===== config.mk =====
export PLATFORM = asap7
export DESIGN_NAME = pc_unit_flat
export DESIGN_NICKNAME = d
export VERILOG_FILES = /design/src/rtl/pc_unit_if.sv /design/src/rtl/pc_unit.sv /design/src/flat_wrapper.sv
export SDC_FILE = /design/constraint.sdc
export NUM_CORES = 1
export LEC_CHECK = 0
export BUFFER_PORTS_ARGS = -buffer_cell BUFx2_ASAP7_75t_R
export CAP_MARGIN = 40
export CORE_ASPECT_RATIO = 1.1
export CORE_UTILIZATION = 40
export CORNER = TC
export CTS_BUF_LIST = BUFx4_ASAP7_75t_R BUFx8_ASAP7_75t_R
export DETAILED_ROUTE_END_ITERATION = 7
export MAX_ROUTING_LAYER = M5
export PLACE_DENSITY_LB_ADDON = 0.08
export RECOVER_POWER = 25
export SLEW_MARGIN = 5
export SYNTH_ARGS = -nofsm -noshare
export SYNTH_HDL_FRONTEND = slang
export SYNTH_SLANG_ARGS = --single-unit

===== constraint.sdc =====
# times in ps, capacitances in fF
create_clock -name clk -period 480 [get_ports clk]
set_input_delay 96 -clock clk [delete_from_list [all_inputs] [get_ports clk]]
set_output_delay 96 -clock clk [all_outputs]
set_load 1 [all_outputs]

===== src/rtl/pc_unit_if.sv =====
// ---------------------------------------------------------------------------
// pc_unit_if -- signal bundle between the program-counter unit and its
// surrounding pipeline (hazard unit, branch resolution, trap logic, fetch).
//
// Parameter:
//   XLEN            PC width in bits
//
// Signals (pipeline -> pc_unit):
//   pcWrite         0 stalls sequential advance
//   branchTaken     redirect to branchTarget
//   branchTarget    branch/jump destination
//   trapReq         enter trap handler
//   mretReq         return from trap to epcOut
//   haltReq         request halt
//   resume          leave halt
//
// Signals (pc_unit -> pipeline):
//   pcOut           current fetch address (registered)
//   pcPlus          pcOut + INSTR_BYTES (combinational)
//   pcValid         pcOut is a valid fetch address this cycle
//   halted          unit is halted
//   epcOut          captured trap return address
//   misalignedFault one-cycle pulse on a rejected misaligned redirect
//
// Modports:
//   master          pipeline side (drives requests, observes the PC)
//   slave           pc_unit side
// ---------------------------------------------------------------------------
interface pc_unit_if #(
    parameter int XLEN = 32
);
    logic            pcWrite;
    logic            branchTaken;
    logic [XLEN-1:0] branchTarget;
    logic            trapReq;
    logic            mretReq;
    logic            haltReq;
    logic            resume;

    logic [XLEN-1:0] pcOut;
    logic [XLEN-1:0] pcPlus;
    logic            pcValid;
    logic            halted;
    logic [XLEN-1:0] epcOut;
    logic            misalignedFault;

    modport master (
        output pcWrite,
        output branchTaken,
        output branchTarget,
        output trapReq,
        output mretReq,
        output haltReq,
        output resume,
        input  pcOut,
        input  pcPlus,
        input  pcValid,
        input  halted,
        input  epcOut,
        input  misalignedFault
    );

    modport slave (
        input  pcWrite,
        input  branchTaken,
        input  branchTarget,
        input  trapReq,
        input  mretReq,
        input  haltReq,
        input  resume,
        output pcOut,
        output pcPlus,
        output pcValid,
        output halted,
        output epcOut,
        output misalignedFault
    );
endinterface


===== src/rtl/pc_unit.sv =====
// ---------------------------------------------------------------------------
// pc_unit -- program counter with sequential advance, branch/jump redirect,
// trap entry/return and a halt state.
//
// Parameters:
//   XLEN          PC width in bits (>= 8)
//   RESET_VECTOR  PC loaded by reset
//   TRAP_VECTOR   PC loaded on trap entry (and on a rejected misaligned
//                 redirect when alignment checking is enabled)
//   INSTR_BYTES   sequential PC increment
//
// Ports:
//   clk           clock, all state changes on the rising edge
//   rst           synchronous active-high reset, dominates everything
//   bus           pc_unit_if.slave bundle (requests in, PC/status out)
//
// Build option:
//   PC_ALIGN_CHECK_EN  when defined, a branch or mret target with
//                      bits[1:0] != 0 is not loaded; the unit jumps to
//                      TRAP_VECTOR, epcOut captures the offending target
//                      and misalignedFault pulses for one cycle.
//                      When undefined, redirect targets have bits[1:0]
//                      cleared and misalignedFault is tied low.
//
// FSM states:
//   state | meaning
//   BOOT  | one cycle after reset, pcOut = RESET_VECTOR, requests ignored
//   RUN   | fetching; pcValid = 1; trap/mret/branch/halt/advance handled
//   HALT  | pcOut frozen; only trapReq and resume are honoured
// ---------------------------------------------------------------------------
module pc_unit #(
    parameter int              XLEN         = 32,
    parameter logic [XLEN-1:0] RESET_VECTOR = '0,
    parameter logic [XLEN-1:0] TRAP_VECTOR  = 'h100,
    parameter int              INSTR_BYTES  = 4
) (
    input  logic      clk,
    input  logic      rst,
    pc_unit_if.slave  bus
);

    typedef enum logic [1:0] {
        BOOT = 2'd0,
        RUN  = 2'd1,
        HALT = 2'd2
    } state_t;

    state_t          state_q, state_d;
    logic [XLEN-1:0] pc_q, pc_d;
    logic [XLEN-1:0] epc_q, epc_d;
    logic [XLEN-1:0] pc_plus;
    logic [XLEN-1:0] redir_target;

    // Wraps modulo 2^XLEN by truncation.
    assign pc_plus = pc_q + XLEN'(INSTR_BYTES);

    // mret outranks branch, so its target wins when both are requested.
    assign redir_target = bus.mretReq ? epc_q : bus.branchTarget;

`ifdef PC_ALIGN_CHECK_EN
    logic fault_q, fault_d;
    logic redir_misaligned;

    assign redir_misaligned = (redir_target[1:0] != 2'b00);
`endif

    // -----------------------------------------------------------------------
    // Next-state / next-PC logic
    // -----------------------------------------------------------------------
    always_comb begin
        state_d = state_q;
        pc_d    = pc_q;
        epc_d   = epc_q;
`ifdef PC_ALIGN_CHECK_EN
        fault_d = 1'b0;
`endif

        case (state_q)
            BOOT: begin
                state_d = RUN;
                pc_d    = RESET_VECTOR;
            end

            RUN: begin
                if (bus.trapReq) begin
                    pc_d  = TRAP_VECTOR;
                    epc_d = pc_q;
                end else if (bus.mretReq || bus.branchTaken) begin
`ifdef PC_ALIGN_CHECK_EN
                    if (redir_misaligned) begin
                        // Misaligned target is turned into a trap; the
                        // handler sees the bad target in epcOut.
                        pc_d    = TRAP_VECTOR;
                        epc_d   = redir_target;
                        fault_d = 1'b1;
                    end else begin
                        pc_d = redir_target;
                    end
`else
                    pc_d = redir_target & ~XLEN'(3);
`endif
                end else if (bus.haltReq) begin
                    // PC holds; halt is only entered when no redirect is
                    // pending in the same cycle.
                    state_d = HALT;
                end else if (bus.pcWrite) begin
                    pc_d = pc_plus;
                end
            end

            HALT: begin
                if (bus.trapReq) begin
                    state_d = RUN;
                    pc_d    = TRAP_VECTOR;
                    epc_d   = pc_q;
                end else if (bus.resume) begin
                    state_d = RUN;
                end
            end

            default: begin
                state_d = BOOT;
                pc_d    = RESET_VECTOR;
            end
        endcase
    end

    // -----------------------------------------------------------------------
    // State registers
    // -----------------------------------------------------------------------
    always_ff @(posedge clk) begin
        if (rst) begin
            state_q <= BOOT;
            pc_q    <= RESET_VECTOR;
            epc_q   <= '0;
        end else begin
            state_q <= state_d;
            pc_q    <= pc_d;
            epc_q   <= epc_d;
        end
    end

`ifdef PC_ALIGN_CHECK_EN
    always_ff @(posedge clk) begin
        if (rst) begin
            fault_q <= 1'b0;
        end else begin
            fault_q <= fault_d;
        end
    end

    assign bus.misalignedFault = fault_q;
`else
    assign bus.misalignedFault = 1'b0;
`endif

    // -----------------------------------------------------------------------
    // Outputs
    // -----------------------------------------------------------------------
    assign bus.pcOut   = pc_q;
    assign bus.pcPlus  = pc_plus;
    assign bus.epcOut  = epc_q;
    assign bus.pcValid = (state_q == RUN);
    assign bus.halted  = (state_q == HALT);

endmodule


===== src/flat_wrapper.sv =====
// flat-port wrapper written by rule: the top's interface ports become plain ports
module pc_unit_flat 
#(
    parameter int              XLEN         = 32,
    parameter logic [XLEN-1:0] RESET_VECTOR = '0,
    parameter logic [XLEN-1:0] TRAP_VECTOR  = 'h100,
    parameter int              INSTR_BYTES  = 4
)
  (clk, rst, bus_pcWrite, bus_branchTaken, bus_branchTarget, bus_trapReq, bus_mretReq, bus_haltReq, bus_resume, bus_pcOut, bus_pcPlus, bus_pcValid, bus_halted, bus_epcOut, bus_misalignedFault);
  pc_unit_if #(.XLEN(XLEN)) bus_i ();
  input  logic clk;
  input  logic rst;
  input wire logic [$bits(bus_i.pcWrite)-1:0] bus_pcWrite;
  input wire logic [$bits(bus_i.branchTaken)-1:0] bus_branchTaken;
  input wire logic [$bits(bus_i.branchTarget)-1:0] bus_branchTarget;
  input wire logic [$bits(bus_i.trapReq)-1:0] bus_trapReq;
  input wire logic [$bits(bus_i.mretReq)-1:0] bus_mretReq;
  input wire logic [$bits(bus_i.haltReq)-1:0] bus_haltReq;
  input wire logic [$bits(bus_i.resume)-1:0] bus_resume;
  output wire logic [$bits(bus_i.pcOut)-1:0] bus_pcOut;
  output wire logic [$bits(bus_i.pcPlus)-1:0] bus_pcPlus;
  output wire logic [$bits(bus_i.pcValid)-1:0] bus_pcValid;
  output wire logic [$bits(bus_i.halted)-1:0] bus_halted;
  output wire logic [$bits(bus_i.epcOut)-1:0] bus_epcOut;
  output wire logic [$bits(bus_i.misalignedFault)-1:0] bus_misalignedFault;
  assign bus_i.pcWrite = bus_pcWrite;
  assign bus_i.branchTaken = bus_branchTaken;
  assign bus_i.branchTarget = bus_branchTarget;
  assign bus_i.trapReq = bus_trapReq;
  assign bus_i.mretReq = bus_mretReq;
  assign bus_i.haltReq = bus_haltReq;
  assign bus_i.resume = bus_resume;
  assign bus_pcOut = bus_i.pcOut;
  assign bus_pcPlus = bus_i.pcPlus;
  assign bus_pcValid = bus_i.pcValid;
  assign bus_halted = bus_i.halted;
  assign bus_epcOut = bus_i.epcOut;
  assign bus_misalignedFault = bus_i.misalignedFault;
  pc_unit #(.XLEN(XLEN), .RESET_VECTOR(RESET_VECTOR), .TRAP_VECTOR(TRAP_VECTOR), .INSTR_BYTES(INSTR_BYTES)) u_core (.clk(clk), .rst(rst), .bus(bus_i));
endmodule

# Word level (Yosys, flattened, before mapping)
# Index checks and enable logic that the tools add are counted.
# totals
ff_bits,66
mem_bits_ro,0
latch_bits,0
memories,0
mem_bits_rw,0
# classes
magnitude_cmp,0
n_addsub,1
muxes,13
eq_ne,9
n_div,0
n_bitwise,0
reduce_logical,6
shifts,0
n_mul,0
# ops
cell,n
32-bit 2-to-1 mux,6
32-bit case mux with 2 select lines,1
"32-bit by 3-bit adder with 32-bit output, second input constant",1
2-bit 2-to-1 mux,5
"2-bit inequality test, second input constant",4
"4-bit by 3-bit inequality test with 1-bit output, second input constant",2
2-bit case mux with 3 select lines,1
4-bit AND reduction,1
"3-bit inequality test, second input constant",1
3-bit AND reduction,1
"2-bit by 1-bit == test with 1-bit output, second input constant",1
"2-bit == test, second input constant",1
2-bit zero test,1
2-bit AND reduction,1
2-bit OR reduction,1
1-bit logical OR,1

# Logic depth before layout (Yosys ltp)
# Gate-level depths: netlist (run 1).
# depth
ltp_word,6
mapped_depth,9
depth_no_buf,6

# Worst setup path before layout (run 1)
# No wires, ideal clock.
# synth_timing
kind,reg-to-output
start,"reg u_core.pc_q[2], in the netlist u_core.bus.pcOut[2]"
end,out bus_pcPlus[28]
slack_ps,110.5
required_ps,384.0
path_stages_with_launch,6
arrival_time_ps,273.5
path_cell_list,DFFHQNx1 > OR5x1 > OR4x1 > NOR3x1 > AND2x2 > XNOR2x2
# synth_between
elab_chain_len,1
# synth_rtl
element,line,text
from (decl),pc_unit.sv:49,"logic [XLEN-1:0] pc_q, pc_d;"
from (signal assigned),pc_unit.sv:138,pc_q <= pc_d;
32-bit by 3-bit adder with 32-bit output,pc_unit.sv:55,assign pc_plus = pc_q + XLEN'(INSTR_BYTES);
to (decl),flat_wrapper.sv:21,output wire logic [$bits(bus_i.pcPlus)-1:0] bus_pcPlus;
# No other way between the ends.

# Final worst setup path (run 1)
# layout_timing
start,"reg u_core.pc_q[5], in the netlist u_core.bus.pcOut[5]"
end,out bus_pcPlus[18]
# The elaborated chain is that of the path after synthesis.

==> run_results.csv, run 1 <==
group,metric,value,unit
critical_path,critPathKind,"register to output port",
logic_synthesis,synth_fa_ha_area_frac,0,
critical_path,end_kind,"output port",
global_route,grt_max_degree,56,
global_route,grt_remaining_overflow,0,
global_route,grt_pass1_wl,2500,µm
logic_synthesis,synthCells,478,
timing,slew_violations,0,
critical_path,crit_required,384,ps
detailed_routing,drc,0,
floorplan,initial_core_util,0.4036,
layout,multi_input_area,32.40,µm²
hold_path,holdPathEnd,"u_core.bus.pcOut[30]",
critical_path,worst_setup_path_start_kind,"register",
detailed_routing,vias_per_cell,7.290,
floorplan,die_area,193.8,µm²
floorplan,ioPinCount,139,
detailed_routing,via_count,5045,
critical_path,crit_buf_inv,2,
placement,portBuffers,129,
logic_synthesis,yosys.area_share.simple,0.1680,
logic_synthesis,syn_area,56.85,µm²
critical_path,rr_worst_depth,7,
detailed_routing,dr_wl_m3,760,µm
clock_tree,cts.sinks,62,
clock_tree,insertion_delay,62,ps
floorplan,core-area,140.8,µm²
critical_path,cpMostUsedCell,"OR3x1",
timing,finClkSkew,3.432,ps
logic_synthesis,synth_comb_area_leader,"compound AO/OA/AOI/OAI gates",
layout,nFillCells,803,
clock_tree,cts_buffer_depth,2,
global_route,grt_use_total,0.1359,
critical_path,crit_chain,"OR5x1 > BUFx3 > OR3x1 > OR3x1 > NOR2x1 > OA21x2 > BUFx2",
layout,layout_commonest_cell,"BUFx2",
layout,seqCellArea,18.08,µm²
layout,final_cell_mix,"BUFx2 (131), INVx1 (72), DFFHQNx1 (62)",
detailed_routing,drtIter0Drc,100,
detailed_routing,drtPass1Iterations,4,
detailed_routing,highest_layer,"M5",
floorplan,die_width,13.37,µm
layout,nets,635,
logic_synthesis,ys_warn_count,1,
clock_tree,clock_tree.root_cell,"BUFx4",
logic_synthesis,synth.ff_latch_count,62,
clock_tree,cts_tree,"done",
power,p_per_area,5129,nW/µm²
detailed_routing,wl_m4,138,µm
timing,hold_viol,0,
logic_synthesis,async_reset_ff_frac,0,
logic_synthesis,yosysSeqAreaShare,0.3180,
clock_tree,cts.clk_slew.worst_paths,20,ps
timing,fmax,2157,MHz
critical_path,slowest_delay,59,ps
hold_path,min_path_cells,2,
floorplan,placementRows,46,
layout,diodes,0,
global_route,grt_pass1_vias,4789,
flow_run,drv_cap,0,
logic_synthesis,synthXorXnorAreaFrac,0.05694,
detailed_routing,wl_m2,678,µm
timing,slew_headroom,0.2744,
critical_path,cp.arrival,368,ps
layout,drive_above_1_share,0.4550,
logic_synthesis,synth_ff_type,"DFFHQNx1",
timing,fin_crit_sh,0.9660,
layout,syn2layout_area_growth,21.75,%
power,ir_drop,0.001288,V
logic_synthesis,avgSynthCellArea,0.1189,µm²
placement,place.gp.congestion,0.6123,
logic_synthesis,synth_compound_area_frac,0.3424,
critical_path,ff2ff_setup_slack,145,ps
timing,finalCriticalPeriod,463.7,ps
clock_tree,cts_buffers,9,
clock_tree,htree_levels,3,
timing,finalSetupViolations,0,
power,p_total,0.3550,mW
logic_synthesis,synth_cell_type_count,34,
critical_path,crit_path_top_delay_cell,"DFFHQNx1",
detailed_routing,wl,1654,µm
hold_path,holdCritStartpoint,"rst",
hold_path,hp-class,"primary input to register",
status,status,"completed",
critical_path,worstPathMaxFanout,10,
critical_path,critical_path_depth,7,
floorplan,die_y,14.50,µm
placement,dpl.hpwl,1169,µm
timing,tightest_slew,232.2,ps
timing,grt_setup_unrepaired,"no",
timing,finalSetupTns,0,ps
power,p_leak,67.11,nW
critical_path,critical_path.reg2reg.startpoint,"u_core.bus.pcOut[15]",
detailed_routing,wl_per_cell,2.390,µm
critical_path,crit_family,"simple AND/OR/NAND/NOR gates",
critical_path,r2r-end,"u_core.bus.pcOut[25]",
detailed_routing,drtAntennaViolNets,0,
## flip-flops by register name, summed over array words and instances, names as in the netlist
register,flops
u_core.bus.epcOut,30
u_core.bus.pcOut,30
u_core.state_q,2
## where the power goes
group	internal (mW)	total [mW]	leakage, nW	switching (mW)
logic	0.0332	0.0673	51.1	0.0341
registers	0.161	0.164	13.8	0.00375
clock network	0.0688	0.123	2.27	0.0545
## kinds of logic after synthesis
family	after synthesis
simple gates	102
buf+inv	116
flops	62
other cells	1
xor+xnor	20
compound gates	177
## synthesized netlist by cell type (4+ instances only)
library cell / n / area (µm²)
AND2x2: 21 / 1.837
AND3x1: 6 / 0.5249
AO21x1: 57 / 4.986
AO22x1: 15 / 1.968
AO32x1: 19 / 2.216
AOI21x1: 8 / 0.9331
BUFx2: 41 / 2.989
DFFHQNx1: 62 / 18.08
INVx1: 71 / 3.106
NAND2x1: 15 / 1.312
NOR2x1: 13 / 1.137
OA211x2: 37 / 4.316
OA21x2: 20 / 2.041
OAI21x1: 6 / 0.6998
OAI22x1: 4 / 0.5832
OR2x2: 8 / 0.6998
OR3x1: 15 / 1.312
OR4x1: 13 / 1.327
OR5x1: 4 / 0.4666
XNOR2x2: 17 / 2.726
## repair_timing
item / CTS / global route
endpoints found under the hold margin: 0 / 0
hold buffers: 0 / 0
resized for setup: 2 / 0
setup buffers: 2 / 0
endpoints found under the setup margin: 3 / 0
## layer usage
metal | vias up | track usage
M6 | 0 | -
M7 | - | -
M5 | 0 | 0.04127
M3 | 338 | 0.1997
M1 | 1901 | -
M2 | 2715 | 0.2409
M4 | 91 | 0.02824
## metrics by stage
stage,instance area (µm²),worst slack (ps),hold slack [ps],utilization,cells
after floorplan,57.11,110.5,73.24,-,484
after global placement,67.02,49.20,74.94,0.4759,674
after detailed placement,67.02,48.32,75.00,0.4759,674
after CTS,69.26,13.81,55.14,0.4917,692
after global routing,69.21,2.784,54.76,0.4914,692
final,69.21,16.32,56.87,0.4914,692
## area by class of cell
type                    count  share of cell area
inverters                  72             0.04550
multi-input cells         299              0.4681
flip-flops and latches     62              0.2612
clock buffers              16             0.02675
repair buffers            144              0.1553
tie cells                   7            0.004424
well taps                  92             0.03876
## worst register-to-register path: stages, from the launching register on
cell      delay (ps)
DFFHQNx1          70
OR4x1             48
OR4x2             52
BUFx6f            24
OR4x1             49
OR3x1             32
OA211x2           37
NOR2x1            11
## worst max-delay path by stage
| stage | from | endpoint |
|---|---|---|
| floorplan | u_core.bus.pcOut[2] | bus_pcPlus[28] |
| global placement | u_core.bus.pcOut[15] | bus_pcPlus[28] |
| detailed placement | u_core.bus.pcOut[15] | bus_pcPlus[28] |
| CTS | u_core.bus.pcOut[5] | bus_pcPlus[18] |
| global route | u_core.bus.pcOut[5] | bus_pcPlus[18] |
| finish | u_core.bus.pcOut[5] | bus_pcPlus[18] |
Note: power is estimated with default switching activity, not from simulation.
==> run 2, diff against run 1 <==
Settings changed: ABC_AREA set to 1.
==> run 2 against run 1 <==
Effect of this change:
- critical path depth is 1 higher
- total power decreased by 2.4%
- worst setup slack improved by 17 ps
- highest routed layer unchanged
- synthesized cell count increased by 19%
- register-to-register slack better by 18 ps
- clock skew up 1.1 ps
- critical path type unchanged
- synthesized area rose by 13%
- maximum frequency is 3.8% higher
==> run_results.csv, run 2 <==
group,metric,value,unit
status,status,"completed",
power,power_frac_comb,0.176,
power,p_sw,0.09465,mW
clock_tree,clock_tree.root_cell,"BUFx4",
timing,finClkSkew,4.544,ps
logic_synthesis,synth_ff_type,"DFFHQNx1",
global_route,grt_max_degree,61,
critical_path,cpMostUsedCell,"NAND2x1",
logic_synthesis,yosysMostFrequentCell,"NAND2x1",
clock_tree,cts_tree,"done",
layout,final_cell_area,76.55,µm²
logic_synthesis,synth_cell_type_count,28,
placement,portBuffers,129,
hold_path,hp-class,"primary input to register",
clock_tree,insertion_delay,63,ps
floorplan,die_width,14.09,µm
clock_tree,cts_buffers,9,
clock_tree,cts_setup_buffers,0,
timing,fin_ws,33.18,ps
timing,grt_setup_unrepaired,"no",
power,internal_power,0.2519,mW
timing,finalCriticalPeriod,446.8,ps
flow_run,drv_cap,0,
logic_synthesis,yosysSeqAreaShare,0.2809,
critical_path,crit_path_top_delay_cell,"DFFHQNx1",
logic_synthesis,synth_top_area_frac,0.2809,
clock_tree,ctsHoldBuffers,0,
logic_synthesis,synthCells,568,
clock_tree,cts_buffer_depth,2,
layout,layout_commonest_cell,"BUFx2",
global_route,grt_use_total,0.1164,
detailed_routing,vias_per_cell,6.372,
logic_synthesis,synth_commonest_cells,"NAND2x1 (119), INVx1 (84), NOR2x1 (64)",
detailed_routing,wl_per_cell,1.956,µm
layout,nets,726,
critical_path,end_kind,"output port",
layout,diodes,0,
floorplan,core-area,156.1,µm²
detailed_routing,wl_m4,95,µm
clock_tree,cts.sinks,62,
global_route,grt_pass1_vias,5053,
detailed_routing,via_count,5015,
detailed_routing,drc,0,
floorplan,die_y,15.30,µm
detailed_routing,drtPass1Iterations,3,
power,p_clk_frac,0.345,
logic_synthesis,async_reset_ff_frac,0,
floorplan,die_area,215.7,µm²
layout,drive_above_1_share,0.3242,
placement,place.gp.congestion,0.6007,
critical_path,crit_required,384,ps
detailed_routing,drtIter0Drc,65,
detailed_routing,dr_wl_m3,741,µm
logic_synthesis,synth.ff_latch_count,62,
timing,holdWs,64.61,ps
critical_path,worstPathMaxFanout,5,
timing,fin_crit_sh,0.9309,
placement,dpl.hpwl,1173,µm
clock_tree,htree_levels,3,
timing,fmax,2238,MHz
placement,dpl_worst_slack,101.7,ps
power,p_per_area,4528,nW/µm²
logic_synthesis,synth_top_area_cell,"DFFHQNx1",
critical_path,worst_setup_path_start_kind,"register",
timing,slew_headroom,0.2614,
power,p_leak,66.77,nW
clock_tree,ctsResizeCount,0,
timing,finalSetupViolations,0,
floorplan,initial_core_util,0.4124,
logic_synthesis,ys_warn_count,1,
timing,finalSetupTns,0,ps
floorplan,ioPinCount,139,
floorplan,placementRows,48,
critical_path,slowest_delay,75,ps
timing,tightest_slew,236.4,ps
clock_tree,cts.clk_slew.worst_paths,22,ps
power,seqPwrFrac,0.479,
detailed_routing,wl_m2,622,µm
timing,slew_violations,0,
critical_path,cp.arrival,351,ps
layout,fin_util,0.4905,
global_route,grt_pass1_wl,2412,µm
detailed_routing,drtAntennaViolNets,0,
critical_path,crit_chain,"NOR2x2 > NAND2x2 > NOR2x2 > NAND2x1 > INVx1 > NAND2x1 > NAND2x1 > BUFx2",
power,p_total,0.3466,mW
power,ir_drop,0.001287,V
critical_path,crit_buf_inv,2,
layout,syn2layout_area_growth,18.94,%
critical_path,crit_family,"simple AND/OR/NAND/NOR gates",
layout,final_cell_mix,"BUFx2 (130), NAND2x1 (119), INVx1 (85)",
power,p_sw_frac,0.2731,
placement,dp.cells,770,
global_route,grt_remaining_overflow,0,
critical_path,critPathKind,"register to output port",
detailed_routing,wl,1539,µm
timing,hold_viol,0,
logic_synthesis,syn_area,64.36,µm²
logic_synthesis,avgSynthCellArea,0.1133,µm²
logic_synthesis,synthTopCellsByArea,"DFFHQNx1 (28%), NAND2x1 (16%), NOR2x1 (8.7%)",
layout,finalNonFillerCells,787,
placement,placed_area,74.45,µm²
## run 2: changes by cell type after synthesis, sizes merged, moves of 19 or more
cell   before  now
NOR2       13   66
AOI21       8   33
AO21       57   24
OAI21       6   29
NAND2      15  122
OA21       20    1
XNOR2      19    0
AO32       19    0
## run 2: worst min-delay path: stages
cell and delay [ps]:
BUFx2 14, NOR2x1 9, INVx1 11, AOI21x1 11
## run 2: cell families (layout without fill, tap and decap cells)
family          count (synthesis)  in the layout  synth area share
simple gates                  223            223            0.3179
buf+inv                       122            239            0.1053
compound gates                147            147            0.2628
other cells                     1              7         0.0006797
xor+xnor                       13             13           0.03240
flops                          62             62            0.2809
## run 2: power by group through the flow
stage	Combinational (mW)	Sequential (mW)	Clock [mW]
after floorplan	0.0450	0.171	0
after global placement	0.0604	0.172	0
after detailed placement	0.0607	0.172	0
after CTS	0.0610	0.166	0.122
after global routing	0.0646	0.166	0.126
final	0.0609	0.166	0.120
## run 2: path summary, 6_finish.rpt
kind | from | end | slack [ps] | depth (start not counted)
max reg2reg | u_core.state_q[0] | u_core.bus.epcOut[25] | 163 | 7
min | bus_resume | u_core.state_q[1] | 65 | 4
max | u_core.bus.pcOut[2] | bus_pcPlus[18] | 33 | 8
min reg2reg | u_core.state_q[0] | u_core.state_q[1] | 78 | 2
## run 2: routing by layer
layer	up-vias	track usage	share of wire
M1	2035	-	-
M2	2666	0.1909	0.40
M3	230	0.1819	0.48
M4	84	0.02383	0.062
M5	0	0.03810	0.051
M6	0	-	0
M7	-	-	0
## run 2: layout make-up
type                    instances  area (µm²)
fillers                       935       79.52
clock inverters                 3      0.1895
clock buffers                  13       1.618
well taps                      96       2.799
inverters                      88       3.893
multi-input cells             383       39.45
flip-flops and latches         62       18.08
repair buffers                135       10.21
tie cells                       7      0.3062
==> run 3, diff against run 2 <==
Settings changed: BUFFER_PORTS_ARGS -buffer_cell BUFx2_ASAP7_75t_R to -buffer_cell BUFx3_ASAP7_75t_R, PLACE_DENSITY set to 0.63, PLACE_DENSITY_LB_ADDON 0.08 to unset.
==> run 3 against run 2 <==
Effect of this change:
- utilization rose by 0.87 points
- final area rose by 1.8%
- via count rose by 0.66%
- clock skew fell by 0.70 ps
- sequential share of layout area fell by 0.41 points
- final cell count did not move
- first-iteration DRC count fell by 12%
- clock power barely moved
- die area did not move
- largest power group unchanged
==> run_results.csv, run 3 (synthesis gave the netlist of run 2 again) <==
group,metric,value,unit
timing,finClkSkew,3.842,ps
timing,slew_violations,0,
placement,dpl.hpwl,1201,µm
clock_tree,cts_buffers,9,
critical_path,crit_required,384,ps
clock_tree,ctsResizeCount,0,
layout,fin_util,0.4992,
critical_path,cpMostUsedCell,"NAND2x1",
layout,drive_above_1_share,0.3256,
critical_path,crit_path_top_delay_cell,"DFFHQNx1",
clock_tree,clock_tree.root_cell,"BUFx4",
global_route,grt_remaining_overflow,0,
critical_path,crit_buf_inv,2,
critical_path,crit_chain,"NOR2x2 > NAND2x2 > NOR2x2 > NAND2x1 > INVx1 > NAND2x1 > NAND2x1 > BUFx3",
placement,dpl_worst_slack,93.43,ps
critical_path,worst_setup_path_start_kind,"register",
clock_tree,htree_levels,3,
critical_path,end_kind,"output port",
global_route,grt.m2_usage,0.1955,
power,p_leak,71.86,nW
clock_tree,cts_buffer_depth,2,
placement,placed_area,76.41,µm²
floorplan,die_y,15.30,µm
power,p_total,0.3525,mW
timing,finalSetupTns,0,ps
timing,fmax,2235,MHz
clock_tree,cts_tree,"done",
global_route,busiest_layer,"M2",
placement,place.gp.congestion,0.5899,
layout,finalNonFillerCells,787,
critical_path,crit_family,"simple AND/OR/NAND/NOR gates",
detailed_routing,drtIter0Drc,57,
timing,tightest_slew,181.0,ps
timing,fin_crit_sh,0.9319,
clock_tree,ctsHoldBuffers,0,
status,status,"completed",
critical_path,cp.arrival,351,ps
timing,finalCriticalPeriod,447.3,ps
placement,portBuffers,129,
global_route,grt_pass1_wl,2448,µm
global_route,m3_usage,0.1821,
floorplan,core-area,156.1,µm²
floorplan,ioPinCount,139,
clock_tree,cts.clk_slew.worst_paths,20,ps
layout,diodes,0,
timing,hold_viol,0,
critical_path,critPathKind,"register to output port",
detailed_routing,drc,0,
layout,layout_commonest_cell,"NAND2x1",
placement,dp.cells,771,
floorplan,placementRows,48,
detailed_routing,drtAntennaViolNets,0,
global_route,grt_use_total,0.1185,
timing,fin_ws,32.66,ps
detailed_routing,via_count,5048,
power,ir_drop,0.001222,V
floorplan,die_area,215.7,µm²
critical_path,worstPathMaxFanout,5,
global_route,grt_max_degree,39,
layout,final_cell_mix,"NAND2x1 (119), BUFx3 (109), INVx1 (84)",
layout,nets,726,
critical_path,slowest_delay,76,ps
detailed_routing,wl,1565,µm
clock_tree,cts_setup_buffers,0,
detailed_routing,wl_per_cell,1.989,µm
clock_tree,insertion_delay,63,ps
clock_tree,cts.sinks,62,
global_route,use_m4,0.03835,
detailed_routing,drtPass1Iterations,3,
floorplan,die_width,14.09,µm
global_route,grt_pass1_vias,4979,
layout,nFillCells,871,
power,p_per_area,4525,nW/µm²
timing,grt_setup_unrepaired,"no",
layout,final_cell_area,77.90,µm²
flow_run,drv_cap,0,
timing,holdWs,62.12,ps
hold_path,hp-class,"primary input to register",
layout,syn2layout_area_growth,21.05,%
timing,finalSetupViolations,0,
detailed_routing,vias_per_cell,6.414,
floorplan,initial_core_util,0.4124,
timing,slew_headroom,0.4344,
==> run 3: final timing paths <==
kind                            start              endpoint  depth (start not counted)  slack (ps)
setup reg to reg    u_core.state_q[0]  u_core.bus.pcOut[13]                          7         168
setup / recovery  u_core.bus.pcOut[2]        bus_pcPlus[18]                          8          33
hold / removal             bus_resume     u_core.state_q[1]                          4          62
hold reg to reg     u_core.state_q[0]     u_core.state_q[1]                          2          80
==> run 3: where the power goes <==
group          switching [mW]  total [mW]  internal, mW
logic                  0.0326      0.0636        0.0310
clock network          0.0540       0.123        0.0688
registers             0.00564       0.166         0.160
==> run 3: worst min-delay path: stages <==
cell	delay, ps
BUFx3	12
NOR2x1	9
INVx1	11
AOI21x1	10
==> run 3: area by class of cell <==
cell class / count / area, µm² / area share
multi-input combinational: 383 / 39.45 / 0.5065
timing repair buffer: 135 / 11.50 / 0.1477
sequential: 62 / 18.08 / 0.2321
inverter: 88 / 3.907 / 0.05016
tie: 7 / 0.3062 / 0.003930
clock buffer: 16 / 1.852 / 0.02377
tap: 96 / 2.799 / 0.03593
==> run 3: metal layers <==
metal,routed length [µm],up-vias
M2,641,2666
M6,0,0
M7,0,-
M3,737,276
M5,62,0
M4,124,71
M1,-,2035
